$ cat src/rtl/rll_pkg.sv
// Shared types and helpers for the sequential key-locked datapath.
package rll_pkg;

    typedef enum logic [1:0] {
        UNKEYED = 2'd0,
        LOADING = 2'd1,
        ARMED   = 2'd2
    } rll_state_t;

    localparam int LOAD_CNT_W = 8;

    // Widest datapath the mask helper supports; callers zero-extend and truncate.
    localparam int MASK_MAX_W = 256;

    function automatic logic [MASK_MAX_W-1:0] build_mask(
        input logic [MASK_MAX_W-1:0] key,
        input logic [MASK_MAX_W-1:0] pol
    );
        return key ^ pol;
    endfunction

endpackage

$ cat src/rtl/rll_key_shifter.sv
// Serial key capture: LSB-first shadow register, bit counter and optional
// even-parity check on a trailing bit (RLL_KEY_PARITY_EN).
module rll_key_shifter
    import rll_pkg::*;
#(
    parameter int KEY_W = 16
) (
    input  logic             clk,
    input  logic             rst,
    input  logic             start,
    input  logic             shift_en,
    input  logic             bit_in,
    output logic             done,
    output logic             parity_ok,
    output logic [KEY_W-1:0] key_next
);

`ifdef RLL_KEY_PARITY_EN
    localparam int NBITS = KEY_W + 1;
`else
    localparam int NBITS = KEY_W;
`endif
    localparam int IDX_W = $clog2(NBITS + 1);

    logic [KEY_W-1:0] shadow;
    logic [IDX_W-1:0] bit_idx;
    logic             last_bit;

    assign last_bit = (bit_idx == IDX_W'(NBITS - 1));
    assign done     = shift_en && last_bit;

    // Shadow with the current bit merged in, so the FSM can commit on the same edge.
    always_comb begin
        key_next = shadow;
        for (int i = 0; i < KEY_W; i++) begin
            if (bit_idx == IDX_W'(i)) begin
                key_next[i] = bit_in;
            end
        end
    end

`ifdef RLL_KEY_PARITY_EN
    assign parity_ok = ((^shadow) == bit_in);
`else
    assign parity_ok = 1'b1;
`endif

    always_ff @(posedge clk) begin
        if (rst || start) begin
            shadow  <= '0;
            bit_idx <= '0;
        end else if (shift_en) begin
            shadow  <= key_next;
            bit_idx <= last_bit ? '0 : bit_idx + IDX_W'(1);
        end
    end

endmodule

$ cat src/rtl/rll_seq_key_lock.sv
// Sequential key-locked datapath: serial key load feeding XOR/XNOR key gates
// in front of a 2-stage valid/ready pipeline. Optional macro: RLL_KEY_PARITY_EN.
//
// state   | meaning
// UNKEYED | no valid key, datapath closed
// LOADING | shifting key bits into the shadow register
// ARMED   | key committed, datapath accepting words
module rll_seq_key_lock
    import rll_pkg::*;
#(
    parameter int               DATA_W  = 32,
    parameter int               KEY_W   = 16,
    parameter logic [KEY_W-1:0] KEY_POL = '0
) (
    input  logic                  clk,
    input  logic                  rst,
    input  logic                  key_start,
    input  logic                  key_valid,
    input  logic                  key_bit,
    output logic                  key_armed,
    output logic                  key_err,
    input  logic                  in_valid,
    output logic                  in_ready,
    input  logic [DATA_W-1:0]     in_data,
    output logic                  out_valid,
    input  logic                  out_ready,
    output logic [DATA_W-1:0]     out_data,
    output logic [LOAD_CNT_W-1:0] load_cnt
);

    rll_state_t        state;
    logic [KEY_W-1:0]  key_reg;
    logic [KEY_W-1:0]  key_next;
    logic              shift_en;
    logic              key_done;
    logic              key_parity_ok;
    logic [DATA_W-1:0] gate_mask;

    logic              s1_valid;
    logic [DATA_W-1:0] s1_data;
    logic              s2_valid;
    logic [DATA_W-1:0] s2_data;
    logic              s2_free;
    logic              s1_move;
    logic              s1_free;
    logic              in_fire;

    // A start in the same cycle discards the bit.
    assign shift_en = (state == LOADING) && key_valid && !key_start;

    rll_key_shifter #(
        .KEY_W (KEY_W)
    ) u_shifter (
        .clk       (clk),
        .rst       (rst),
        .start     (key_start),
        .shift_en  (shift_en),
        .bit_in    (key_bit),
        .done      (key_done),
        .parity_ok (key_parity_ok),
        .key_next  (key_next)
    );

    always_ff @(posedge clk) begin
        if (rst) begin
            state     <= UNKEYED;
            key_reg   <= '0;
            key_armed <= 1'b0;
            key_err   <= 1'b0;
            load_cnt  <= '0;
        end else if (key_start) begin
            state     <= LOADING;
            key_armed <= 1'b0;
            key_err   <= 1'b0;
        end else if (state == LOADING && key_done) begin
            if (key_parity_ok) begin
                state     <= ARMED;
                key_reg   <= key_next;
                key_armed <= 1'b1;
                if (load_cnt != '1) begin
                    load_cnt <= load_cnt + LOAD_CNT_W'(1);
                end
            end else begin
                state   <= UNKEYED;
                key_err <= 1'b1;
            end
        end
    end

    // Key bits map onto the low bits of the word; upper bits pass through.
    assign gate_mask = DATA_W'(build_mask(MASK_MAX_W'(key_reg), MASK_MAX_W'(KEY_POL)));

    assign s2_free   = !s2_valid || out_ready;
    assign s1_move   = s1_valid && s2_free;
    assign s1_free   = !s1_valid || s1_move;
    assign in_ready  = (state == ARMED) && s1_free;
    assign in_fire   = in_valid && in_ready;
    assign out_valid = s2_valid;
    assign out_data  = s2_data;

    always_ff @(posedge clk) begin
        if (rst) begin
            s1_valid <= 1'b0;
            s1_data  <= '0;
            s2_valid <= 1'b0;
            s2_data  <= '0;
        end else begin
            if (s2_free) begin
                s2_valid <= s1_valid;
                if (s1_valid) begin
                    s2_data <= s1_data;
                end
            end
            if (in_fire) begin
                s1_valid <= 1'b1;
                s1_data  <= in_data ^ gate_mask;
            end else if (s1_move) begin
                s1_valid <= 1'b0;
            end
        end
    end

endmodule
$ cat config.mk
export PLATFORM = ihp-sg13g2
export DESIGN_NAME = rll_seq_key_lock
export DESIGN_NICKNAME = d
export VERILOG_FILES = /design/src/rtl/rll_pkg.sv /design/src/rtl/rll_key_shifter.sv /design/src/rtl/rll_seq_key_lock.sv
export SDC_FILE = /design/constraint.sdc
export NUM_CORES = 1
export LEC_CHECK = 0
export BUFFER_PORTS_ARGS = -buffer_cell sg13g2_buf_4
export CAP_MARGIN = 15
export CORE_UTILIZATION = 45
export CTS_CLUSTER_SIZE = 5
export DETAILED_ROUTE_END_ITERATION = 6
export PLACE_DENSITY = 0.71
export SLEW_MARGIN = 0
export SYNTH_ARGS = -nofsm -noshare
export SYNTH_HDL_FRONTEND = slang
export SYNTH_SLANG_ARGS = --single-unit
$ cat constraint.sdc
create_clock -name clk -period 2.05 [get_ports clk]
set_input_delay 0.1025 -clock clk [delete_from_list [all_inputs] [get_ports clk]]
set_output_delay 0.1025 -clock clk [all_outputs]
set_load 0.02 [all_outputs]
==> impl_metrics.json, run 1 <==
{
  "post-cts-setup-buffers": 0,
  "grt_pass1_vias": 4322,
  "wl_metal2_um": 9720,
  "maxCapViolCount": 0,
  "die_h_um": 181,
  "finalCriticalPeriod_ps": 1410,
  "cts.htree.levels": 4,
  "pin_count": 83,
  "final_cell_mix": "nand2_1 (122), dfrbpq_1 (112), tiehi (112), buf_4 (82), a21oi_1 (75)",
  "yosys_warnings": 1,
  "top_layer": "Metal4",
  "p_leak_uw": 0.603,
  "max_freq_mhz": 708,
  "portBuffers": 81,
  "yosys_register_bits": 112,
  "multiInputGateArea_sq_mm": 0.00359,
  "metal3_length_um": 6340,
  "initial_core_util_pct": 45.9,
  "die_area_sq_mm": 0.0329,
  "die_w_um": 181,
  "dr.first_iter.drc_count": 187,
  "n_fill_cell": 1096,
  "drc_errors": 0,
  "grt_max_degree": 17,
  "post_cts_resized": 0,
  "path_clk_slew_ps": 30,
  "drv_fanout": 1,
  "gp_congestion": 0.492,
  "drive_above_1_share_pct": 16.0,
  "antenna_found_initial": 0,
  "skew_ps": 3.14,
  "syn_to_final_growth_pct": 29.7,
  "min_period_over_period_pct": 68.9,
  "layout_commonest_cell": "nand2_1",
  "cts-buffers-inserted": 17,
  "rsz0062_at_grt": "no",
  "ir_worst_vdd_uv": 2890,
  "routed_wl_um": 16500,
  "yosysSeqAreaShare_pct": 57.0,
  "fin_area_sq_mm": 0.0125,
  "tns_ps": 0,
  "critPathMaxFanout": 8,
  "clock_sinks": 112,
  "wl_per_cell_um": 21.0,
  "layout_setup_ws_ps": 637,
  "worstPathArrival_ps": 1560,
  "violations": "fanout limit",
  "ant_nets": 0,
  "pre_cts_ws_ps": 623,
  "grt_util_all_layers_pct": 7.02,
  "maxSlewViolCount": 0,
  "synth_cell_types": 34,
  "register_area_sq_mm": 0.00549,
  "status": "finished with violations",
  "postSynthCellCount": 559,
  "route.metal4.wl_um": 393,
  "core.rowCount": 38,
  "grt_pass1_wl_um": 27000,
  "vias": 4089,
  "cts_root_buf": "buf_8",
  "crit_required_ps": 2200,
  "synth_area_sq_mm": 0.00963,
  "tightest_slew_ps": 267,
  "fin_nets": 824,
  "crit_type": "flop to flop",
  "overflow": 0,
  "hpwl_um": 13100,
  "critPathCaptureType": "flop",
  "avgSynthCellArea_sq_um": 17.2,
  "holdWs_ps": 15.8,
  "vias_per_cell": 5.22,
  "postPlaceCellArea_sq_mm": 0.0114,
  "clkLatencyLatePin_ps": 290,
  "min_path_type": "primary input to flop",
  "core_area_sq_mm": 0.0210,
  "max_slew_margin_pct": 89.4,
  "ys.flop_type": "dfrbpq_1",
  "diodes": 0,
  "start_kind": "flop",
  "setup_viol_count_final": 0,
  "utilization_pct": 59.6,
  "cts_tree": "done",
  "clock_path_buffers": 2,
  "power_density_mw_per_mm2": 389,
  "firstDrtPassIters": 4,
  "hold_viol": 0,
  "tapCellCount": 0
}
## power breakdown
group / internal [uW] / switching, uW
Sequential: 2960 / 1.37
Combinational: 67.9 / 72.4
Clock: 1170 / 582
## worst max-delay path: stages (launching register included)
cell and delay (ps):
dfrbpq_1 210, nor2b_1 250, and3_1 250, buf_1 190, buf_1 190, nor2_1 60, nor3_1 120
## synth_stat cells (all sizes together), types with 4 or more instances
| library cell | number | area (sq um) |
|---|---|---|
| a21oi | 84 | 811 |
| and2 | 5 | 45.4 |
| and4 | 6 | 87.1 |
| buf | 47 | 490 |
| dfrbpq | 112 | 5490 |
| inv | 9 | 49.0 |
| mux2 | 4 | 72.6 |
| nand2 | 131 | 983 |
| nand2b | 5 | 45.4 |
| nand3 | 15 | 136 |
| nand3b | 4 | 50.8 |
| nor2 | 47 | 352 |
| nor2b | 6 | 54.4 |
| nor3 | 32 | 305 |
| o21ai | 13 | 118 |
| xnor2 | 4 | 58.1 |
| xor2 | 16 | 232 |
## timing repair
| action | CTS | global route |
|---|---|---|
| setup endpoints to repair | 0 | 0 |
| hold buffers | 18 | 0 |
| endpoints found under the hold margin | 19 | 0 |
## routing by layer
| layer | global-route usage, % | vias up |
|---|---|---|
| Metal4 | 0.109 | 0 |
| Metal1 | - | 2276 |
| Metal2 | 19.4 | 1755 |
| Metal3 | 9.74 | 58 |
| Metal5 | 0 | - |
## area by class of cell
| class | instances | share of cell area (%) |
|---|---|---|
| Clock buffer | 17 | 6.00 |
| Timing Repair Buffer | 143 | 14.4 |
| Multi-Input combinational cell | 389 | 28.7 |
| Tie cell | 113 | 6.57 |
| Inverter | 9 | 0.392 |
| Sequential cell | 112 | 43.9 |
## logic make-up (layout without fill, tap and decap cells)
| logic type | Yosys count | after routing | synth area share [%] |
|---|---|---|---|
| multiplexers | 4 | 4 | 0.754 |
| XOR/XNOR | 20 | 20 | 3.02 |
| other | 2 | 113 | 0.151 |
| buffers and inverters | 56 | 169 | 5.60 |
| AND/OR/NAND/NOR | 267 | 267 | 23.7 |
| AO/OA/AOI/OAI | 98 | 98 | 9.80 |
| flip-flops | 112 | 112 | 57.0 |
## path summary, 6_finish.rpt
check | endpoint | slack, ps | cells after the start | start
worst min-delay path | key_reg[15] | 20 | 3 | key_bit
worst max register to register | s1_data[14] | 640 | 6 | state[1]
worst max-delay path | s1_data[14] | 640 | 6 | state[1]
worst min register to register | out_data[18] | 290 | 2 | s1_data[18]
## through the flow
step	cells	power, uW
after detailed placement	748	3100
after global routing	783	4970
after floorplan	670	3050
final	783	4850
after global placement	748	3100
after CTS	783	4880
Note: power is estimated with default switching activity, not from simulation.
==> inputs of run 2 (changes only) <==
- ABC_AREA: not set -> 1
- clock period: 2.05 -> 1.4 ns (I/O delays scaled with it)
==> run 2 against run 1 <==
  * The flow still finishes with violations (fanout limit)
  * Clock power increased by 47%
  * Register-to-register slack worse by 470 ps
  * First-iteration DRC count is 8.0% lower
  * Fmax rose by 14%
  * Critical endpoint is now load_cnt[1]
==> impl_metrics.json, run 2 <==
{
  "ys.flop_type": "dfrbpq_1",
  "grt_max_degree": 17,
  "die_w_um": 180,
  "yosysSeqAreaShare_pct": 58.1,
  "drive_above_1_share_pct": 13.6,
  "cp-startpoint": "load_cnt[0]",
  "initial_core_util_pct": 46.7,
  "portBuffers": 81,
  "cts_tree": "done",
  "gp_congestion": 0.470,
  "wl_metal2_um": 9560,
  "synth_simple_gate_area_share_pct": 8.07,
  "synth-xor-area-share_pct": 3.23,
  "ant_nets": 0,
  "diodes": 0,
  "clock_sinks": 112,
  "tightest_slew_ps": 306,
  "grt_pass1_wl_um": 26200,
  "r2r_slack_ps": 160,
  "pin_count": 83,
  "yosysTopAreaCellShare_pct": 58.1,
  "grt_util_all_layers_pct": 7.11,
  "die_area_sq_mm": 0.0323,
  "reg2reg_from": "load_cnt[0]",
  "cts_root_buf": "buf_8",
  "critPathMaxFanout": 7,
  "route.metal4.wl_um": 150,
  "overflow": 0,
  "synth_cell_types": 26,
  "rsz0062_at_grt": "no",
  "clkLatencyLatePin_ps": 300,
  "synth_compound_area_share_pct": 20.8,
  "p_leak_uw": 0.561,
  "firstDrtPassIters": 4,
  "fin_area_sq_mm": 0.0126,
  "critPathCaptureType": "flop",
  "yosys_register_bits": 112,
  "metal3_length_um": 6660,
  "crit_required_ps": 1570,
  "path_clk_slew_ps": 30,
  "post_cts_resized": 0,
  "ir_worst_vdd_uv": 7130,
  "crit_type": "flop to flop",
  "synthTopCellsByCount": "dfrbpq_1 (112), o21ai_1 (110), a21oi_1 (106)",
  "drv_fanout": 1,
  "r2r_end": "load_cnt[1]",
  "routed_wl_um": 16400,
  "synth_comb_area_leader": "compound AO/OA/AOI/OAI gates",
  "cts-buffers-inserted": 17,
  "worstSetupEndpoint": "load_cnt[1]",
  "skew_ps": 3.83,
  "drc_errors": 0,
  "setup_viol_count_final": 0,
  "finalCriticalPeriod_ps": 1240,
  "maxSlewViolCount": 0,
  "min_period_over_period_pct": 88.4,
  "final_cell_mix": "dfrbpq_1 (112), tiehi (112), o21ai_1 (110), a21oi_1 (106), inv_1 (99)",
  "max_slew_margin_pct": 87.8,
  "vias": 4231,
  "grt_pass1_vias": 4344,
  "vias_per_cell": 5.09,
  "violations": "fanout limit",
  "postPlaceCellArea_sq_mm": 0.0115,
  "cts.htree.levels": 4,
  "die_h_um": 180,
  "yosys_warnings": 1,
  "power_density_mw_per_mm2": 568,
  "holdWs_ps": 34.6,
  "core_area_sq_mm": 0.0202,
  "synth_area_sq_mm": 0.00944,
  "r2r_cells": 8,
  "hold_viol": 0,
  "utilization_pct": 62.4,
  "min_path_type": "primary input to flop",
  "syn_to_final_growth_pct": 33.6,
  "tns_ps": 0,
  "synthMuxAreaShare_pct": 0,
  "dr.first_iter.drc_count": 172,
  "worstPathArrival_ps": 1410,
  "clock_path_buffers": 2,
  "status": "finished with violations",
  "yosysMostFrequentCell": "dfrbpq_1",
  "synth.area.top_cells": "dfrbpq_1 (58%), o21ai_1 (11%), a21oi_1 (10%)",
  "antenna_found_initial": 0,
  "start_kind": "flop",
  "avgSynthCellArea_sq_um": 16.3,
  "postSynthCellCount": 580,
  "fin_nets": 872,
  "synth_area_leader_cell": "dfrbpq_1",
  "maxCapViolCount": 0,
  "core.rowCount": 37,
  "hpwl_um": 12900,
  "tapCellCount": 0,
  "wl_per_cell_um": 19.7,
  "max_freq_mhz": 808
}
## run 2: changes by cell type after synthesis, moves of 7 or more
cell	delta
o21ai_1	+97
inv_1	+90
nand2_1	-77
nor2_1	-33
a21oi_1	+31
nor3_1	-21
a21oi_2	-9
buf_1	-7
## run 2: power by group
part           internal (uW)  switching (uW)  total [uW]
clock                   1710             860        2570
sequential              4340            4.22        4350
combinational            111             129         239
total                   6160             993        7160
## run 2: worst max-delay path, stage by stage, from the launching register on
cell and delay, ps:
dfrbpq_1 240, nand3_1 140, nor3_1 180, nand4_1 120, buf_1 160, buf_1 120
nand3_1 50, nand2_1 60, nor2_1 60
## run 2: cell type report
type                    instances  area [sq um]
fillers                      1018          7600
repair buffers                159          1970
multi-input cells             329          3030
flip-flops and latches        112          5490
clock buffers                  17           749
inverters                     101           557
tie cells                     113           820
## run 2: metrics by stage
step | std cells | total power (uW) | worst slack, ps
4_1_cts | 827 | 7200 | 53.4
5_1_grt | 831 | 7340 | 33.6
3_5_place_dp | 791 | 4590 | 96.7
2_1_floorplan | 691 | 4500 | 234
6_report | 831 | 7160 | 163
3_3_place_gp | 791 | 4580 | 162
## run 2: cells by family (layout without fill, tap and decap cells)
family	count (synthesis)	count (layout)
other cells	2	113
buf+inv	137	277
simple gates	92	92
flops	112	112
xor+xnor	21	21
compound gates	216	216
## run 2: worst min path at each step
stage / from / endpoint / slack, ps / cells past startpoint
floorplan: key_start / state[0] / 160 / 2
global placement: rst / key_reg[15] / 220 / 2
detailed placement: rst / key_reg[15] / 220 / 2
CTS: out_ready / out_valid / 10 / 3
global route: in_data[10] / s1_data[10] / 30 / 4
finish: out_ready / out_valid / 30 / 3
## run 2: timing repair
action | CTS | global route
hold buffers | 19 | 0
setup buffers | 0 | 4
endpoints found under the hold margin | 19 | 0
endpoints found under the setup margin | 0 | 16
## run 2: metal layers
layer   part of all wire (%)  GRT usage [%]
Metal2                    58           19.1
Metal3                    41           10.2
Metal4                  0.92              0
Metal5                 0.043              0
==> inputs of run 3 (changes only) <==
- RECOVER_POWER: not set -> 50
==> run 3 against run 2 <==
  * The flow still finishes with violations (fanout limit)
  * Die area is the same
  * Register-to-register slack barely moved
  * Sequential share of layout area rose by 1.1 points
  * Cell count did not move
  * Non-clock buffer count unchanged
  * Via count about the same
  * Critical endpoint is now key_reg[3]
==> impl_metrics.json, run 3 (synthesized netlist as in run 2, its figures left out) <==
{
  "status": "finished with violations",
  "violations": "fanout limit",
  "min_path_type": "primary input to flop",
  "cts_root_buf": "buf_8",
  "core_area_sq_mm": 0.0202,
  "path_clk_slew_ps": 30,
  "wl_metal2_um": 9470,
  "grt_pass1_vias": 4344,
  "drc_errors": 0,
  "power_density_mw_per_mm2": 582,
  "ir_worst_vdd_uv": 7130,
  "min_period_over_period_pct": 88.6,
  "cts.htree.levels": 4,
  "antenna_found_initial": 0,
  "die_h_um": 180,
  "wl_per_cell_um": 19.7,
  "die_area_sq_mm": 0.0323,
  "critPathMaxFanout": 7,
  "dr.first_iter.drc_count": 157,
  "pin_count": 83,
  "skew_ps": 3.97,
  "grt_max_degree": 17,
  "r2r_slack_ps": 160,
  "die_w_um": 180,
  "clkLatencyLatePin_ps": 300,
  "core.rowCount": 37,
  "clock_path_buffers": 2,
  "max_slew_margin_pct": 87.3,
  "cts_tree": "done",
  "overflow": 0,
  "firstDrtPassIters": 4,
  "setup_viol_count_final": 0,
  "routed_wl_um": 16300,
  "tapCellCount": 0,
  "tns_ps": 0,
  "final_cell_mix": "dfrbpq_1 (112), tiehi (112), o21ai_1 (110), a21oi_1 (106), inv_1 (99)",
  "diodes": 0,
  "grt_pass1_wl_um": 26200,
  "path_cells": "nand2_1 -> nor3_2 -> nand3_1 -> nor2b_2 -> buf_8 -> buf_2 -> o21ai_1 -> a21oi_1",
  "drive_above_1_share_pct": 8.18,
  "path_delay_family": "simple AND/OR/NAND/NOR gates",
  "maxSlewViolCount": 0,
  "initial_core_util_pct": 46.7,
  "worst_path_max_delay_cell": "dfrbpq_1",
  "ant_nets": 0,
  "finalCriticalPeriod_ps": 1240,
  "rsz0062_at_grt": "no",
  "worstPathArrival_ps": 1410,
  "critPathCaptureType": "flop",
  "hold_viol": 0,
  "fin_nets": 872,
  "crit_buf_inv": 2,
  "slowest_delay_ps": 220,
  "maxCapViolCount": 0,
  "max_freq_mhz": 806,
  "route.metal4.wl_um": 206,
  "holdWs_ps": 35.1,
  "start_kind": "flop",
  "metal3_length_um": 6670,
  "vias_per_cell": 5.09,
  "crit_required_ps": 1570,
  "hpwl_um": 12900,
  "top_layer": "Metal4",
  "p_leak_uw": 0.567,
  "clock_sinks": 112,
  "drv_fanout": 1,
  "gp_congestion": 0.470,
  "grt_util_all_layers_pct": 7.11,
  "syn_to_final_growth_pct": 30.2,
  "cts-buffers-inserted": 17,
  "vias": 4232,
  "portBuffers": 81,
  "tightest_slew_ps": 319,
  "crit_type": "flop to flop"
}
run 3: cell types whose count changed in the layout (fill, tap and decap cells not counted):
cell   delta
buf_4    -43
buf_2     -2
buf_1    +45
run 3: layout make-up:
class,count,area [sq um]
Sequential cell,112,5490
Inverter,101,557
Tie cell,113,820
Multi-Input combinational cell,329,3030
Clock buffer,17,749
Fill cell,1056,7910
Timing Repair Buffer,159,1650
run 3: path summary, 6_finish.rpt:
| path | start | endpoint | cells past startpoint |
|---|---|---|---|
| setup / recovery | u_shifter.bit_idx[1] | key_reg[3] | 8 |
| hold / removal | out_ready | out_valid | 3 |
| setup reg to reg | u_shifter.bit_idx[1] | key_reg[3] | 8 |
| hold reg to reg | out_data[7] | out_data[7] | 2 |
run 3: worst register-to-register path, stage by stage (launching register included):
cell	delay (ps)
dfrbpq_1	220
nand2_1	120
nor3_2	160
nand3_1	170
nor2b_2	90
buf_8	100
buf_2	110
o21ai_1	80
a21oi_1	70
run 3: power by group:
part | switching (uW) | internal [uW]
Clock | 856 | 1710
Combinational | 128 | 109
Sequential | 4.18 | 4340
run 3: per-stage QoR:
step                instance area [sq um]  worst slack (ps)  instances  power [uW]  utilization (%)
floorplan                           10200               234        691        4500                -
global placement                    11500               162        791        4580             56.9
detailed placement                  11500              96.7        791        4590             56.9
CTS                                 12600              53.4        827        7200             62.2
global route                        12300              36.6        831        7340             60.8
finish                              12300               160        831        7150             60.8
run 3: per-layer routing:
layer | up-vias | GRT usage [%]
Metal1 | 2375 | -
Metal2 | 1805 | 19.1
Metal4 | 0 | 0
Metal3 | 52 | 10.2
Metal5 | - | 0
run 3: what timing repair did:
action	CTS	global route
hold buffers	19	0
endpoints found under the setup margin	0	16
setup buffers	0	4
hold endpoints to repair	19	0
gates resized for setup	0	0
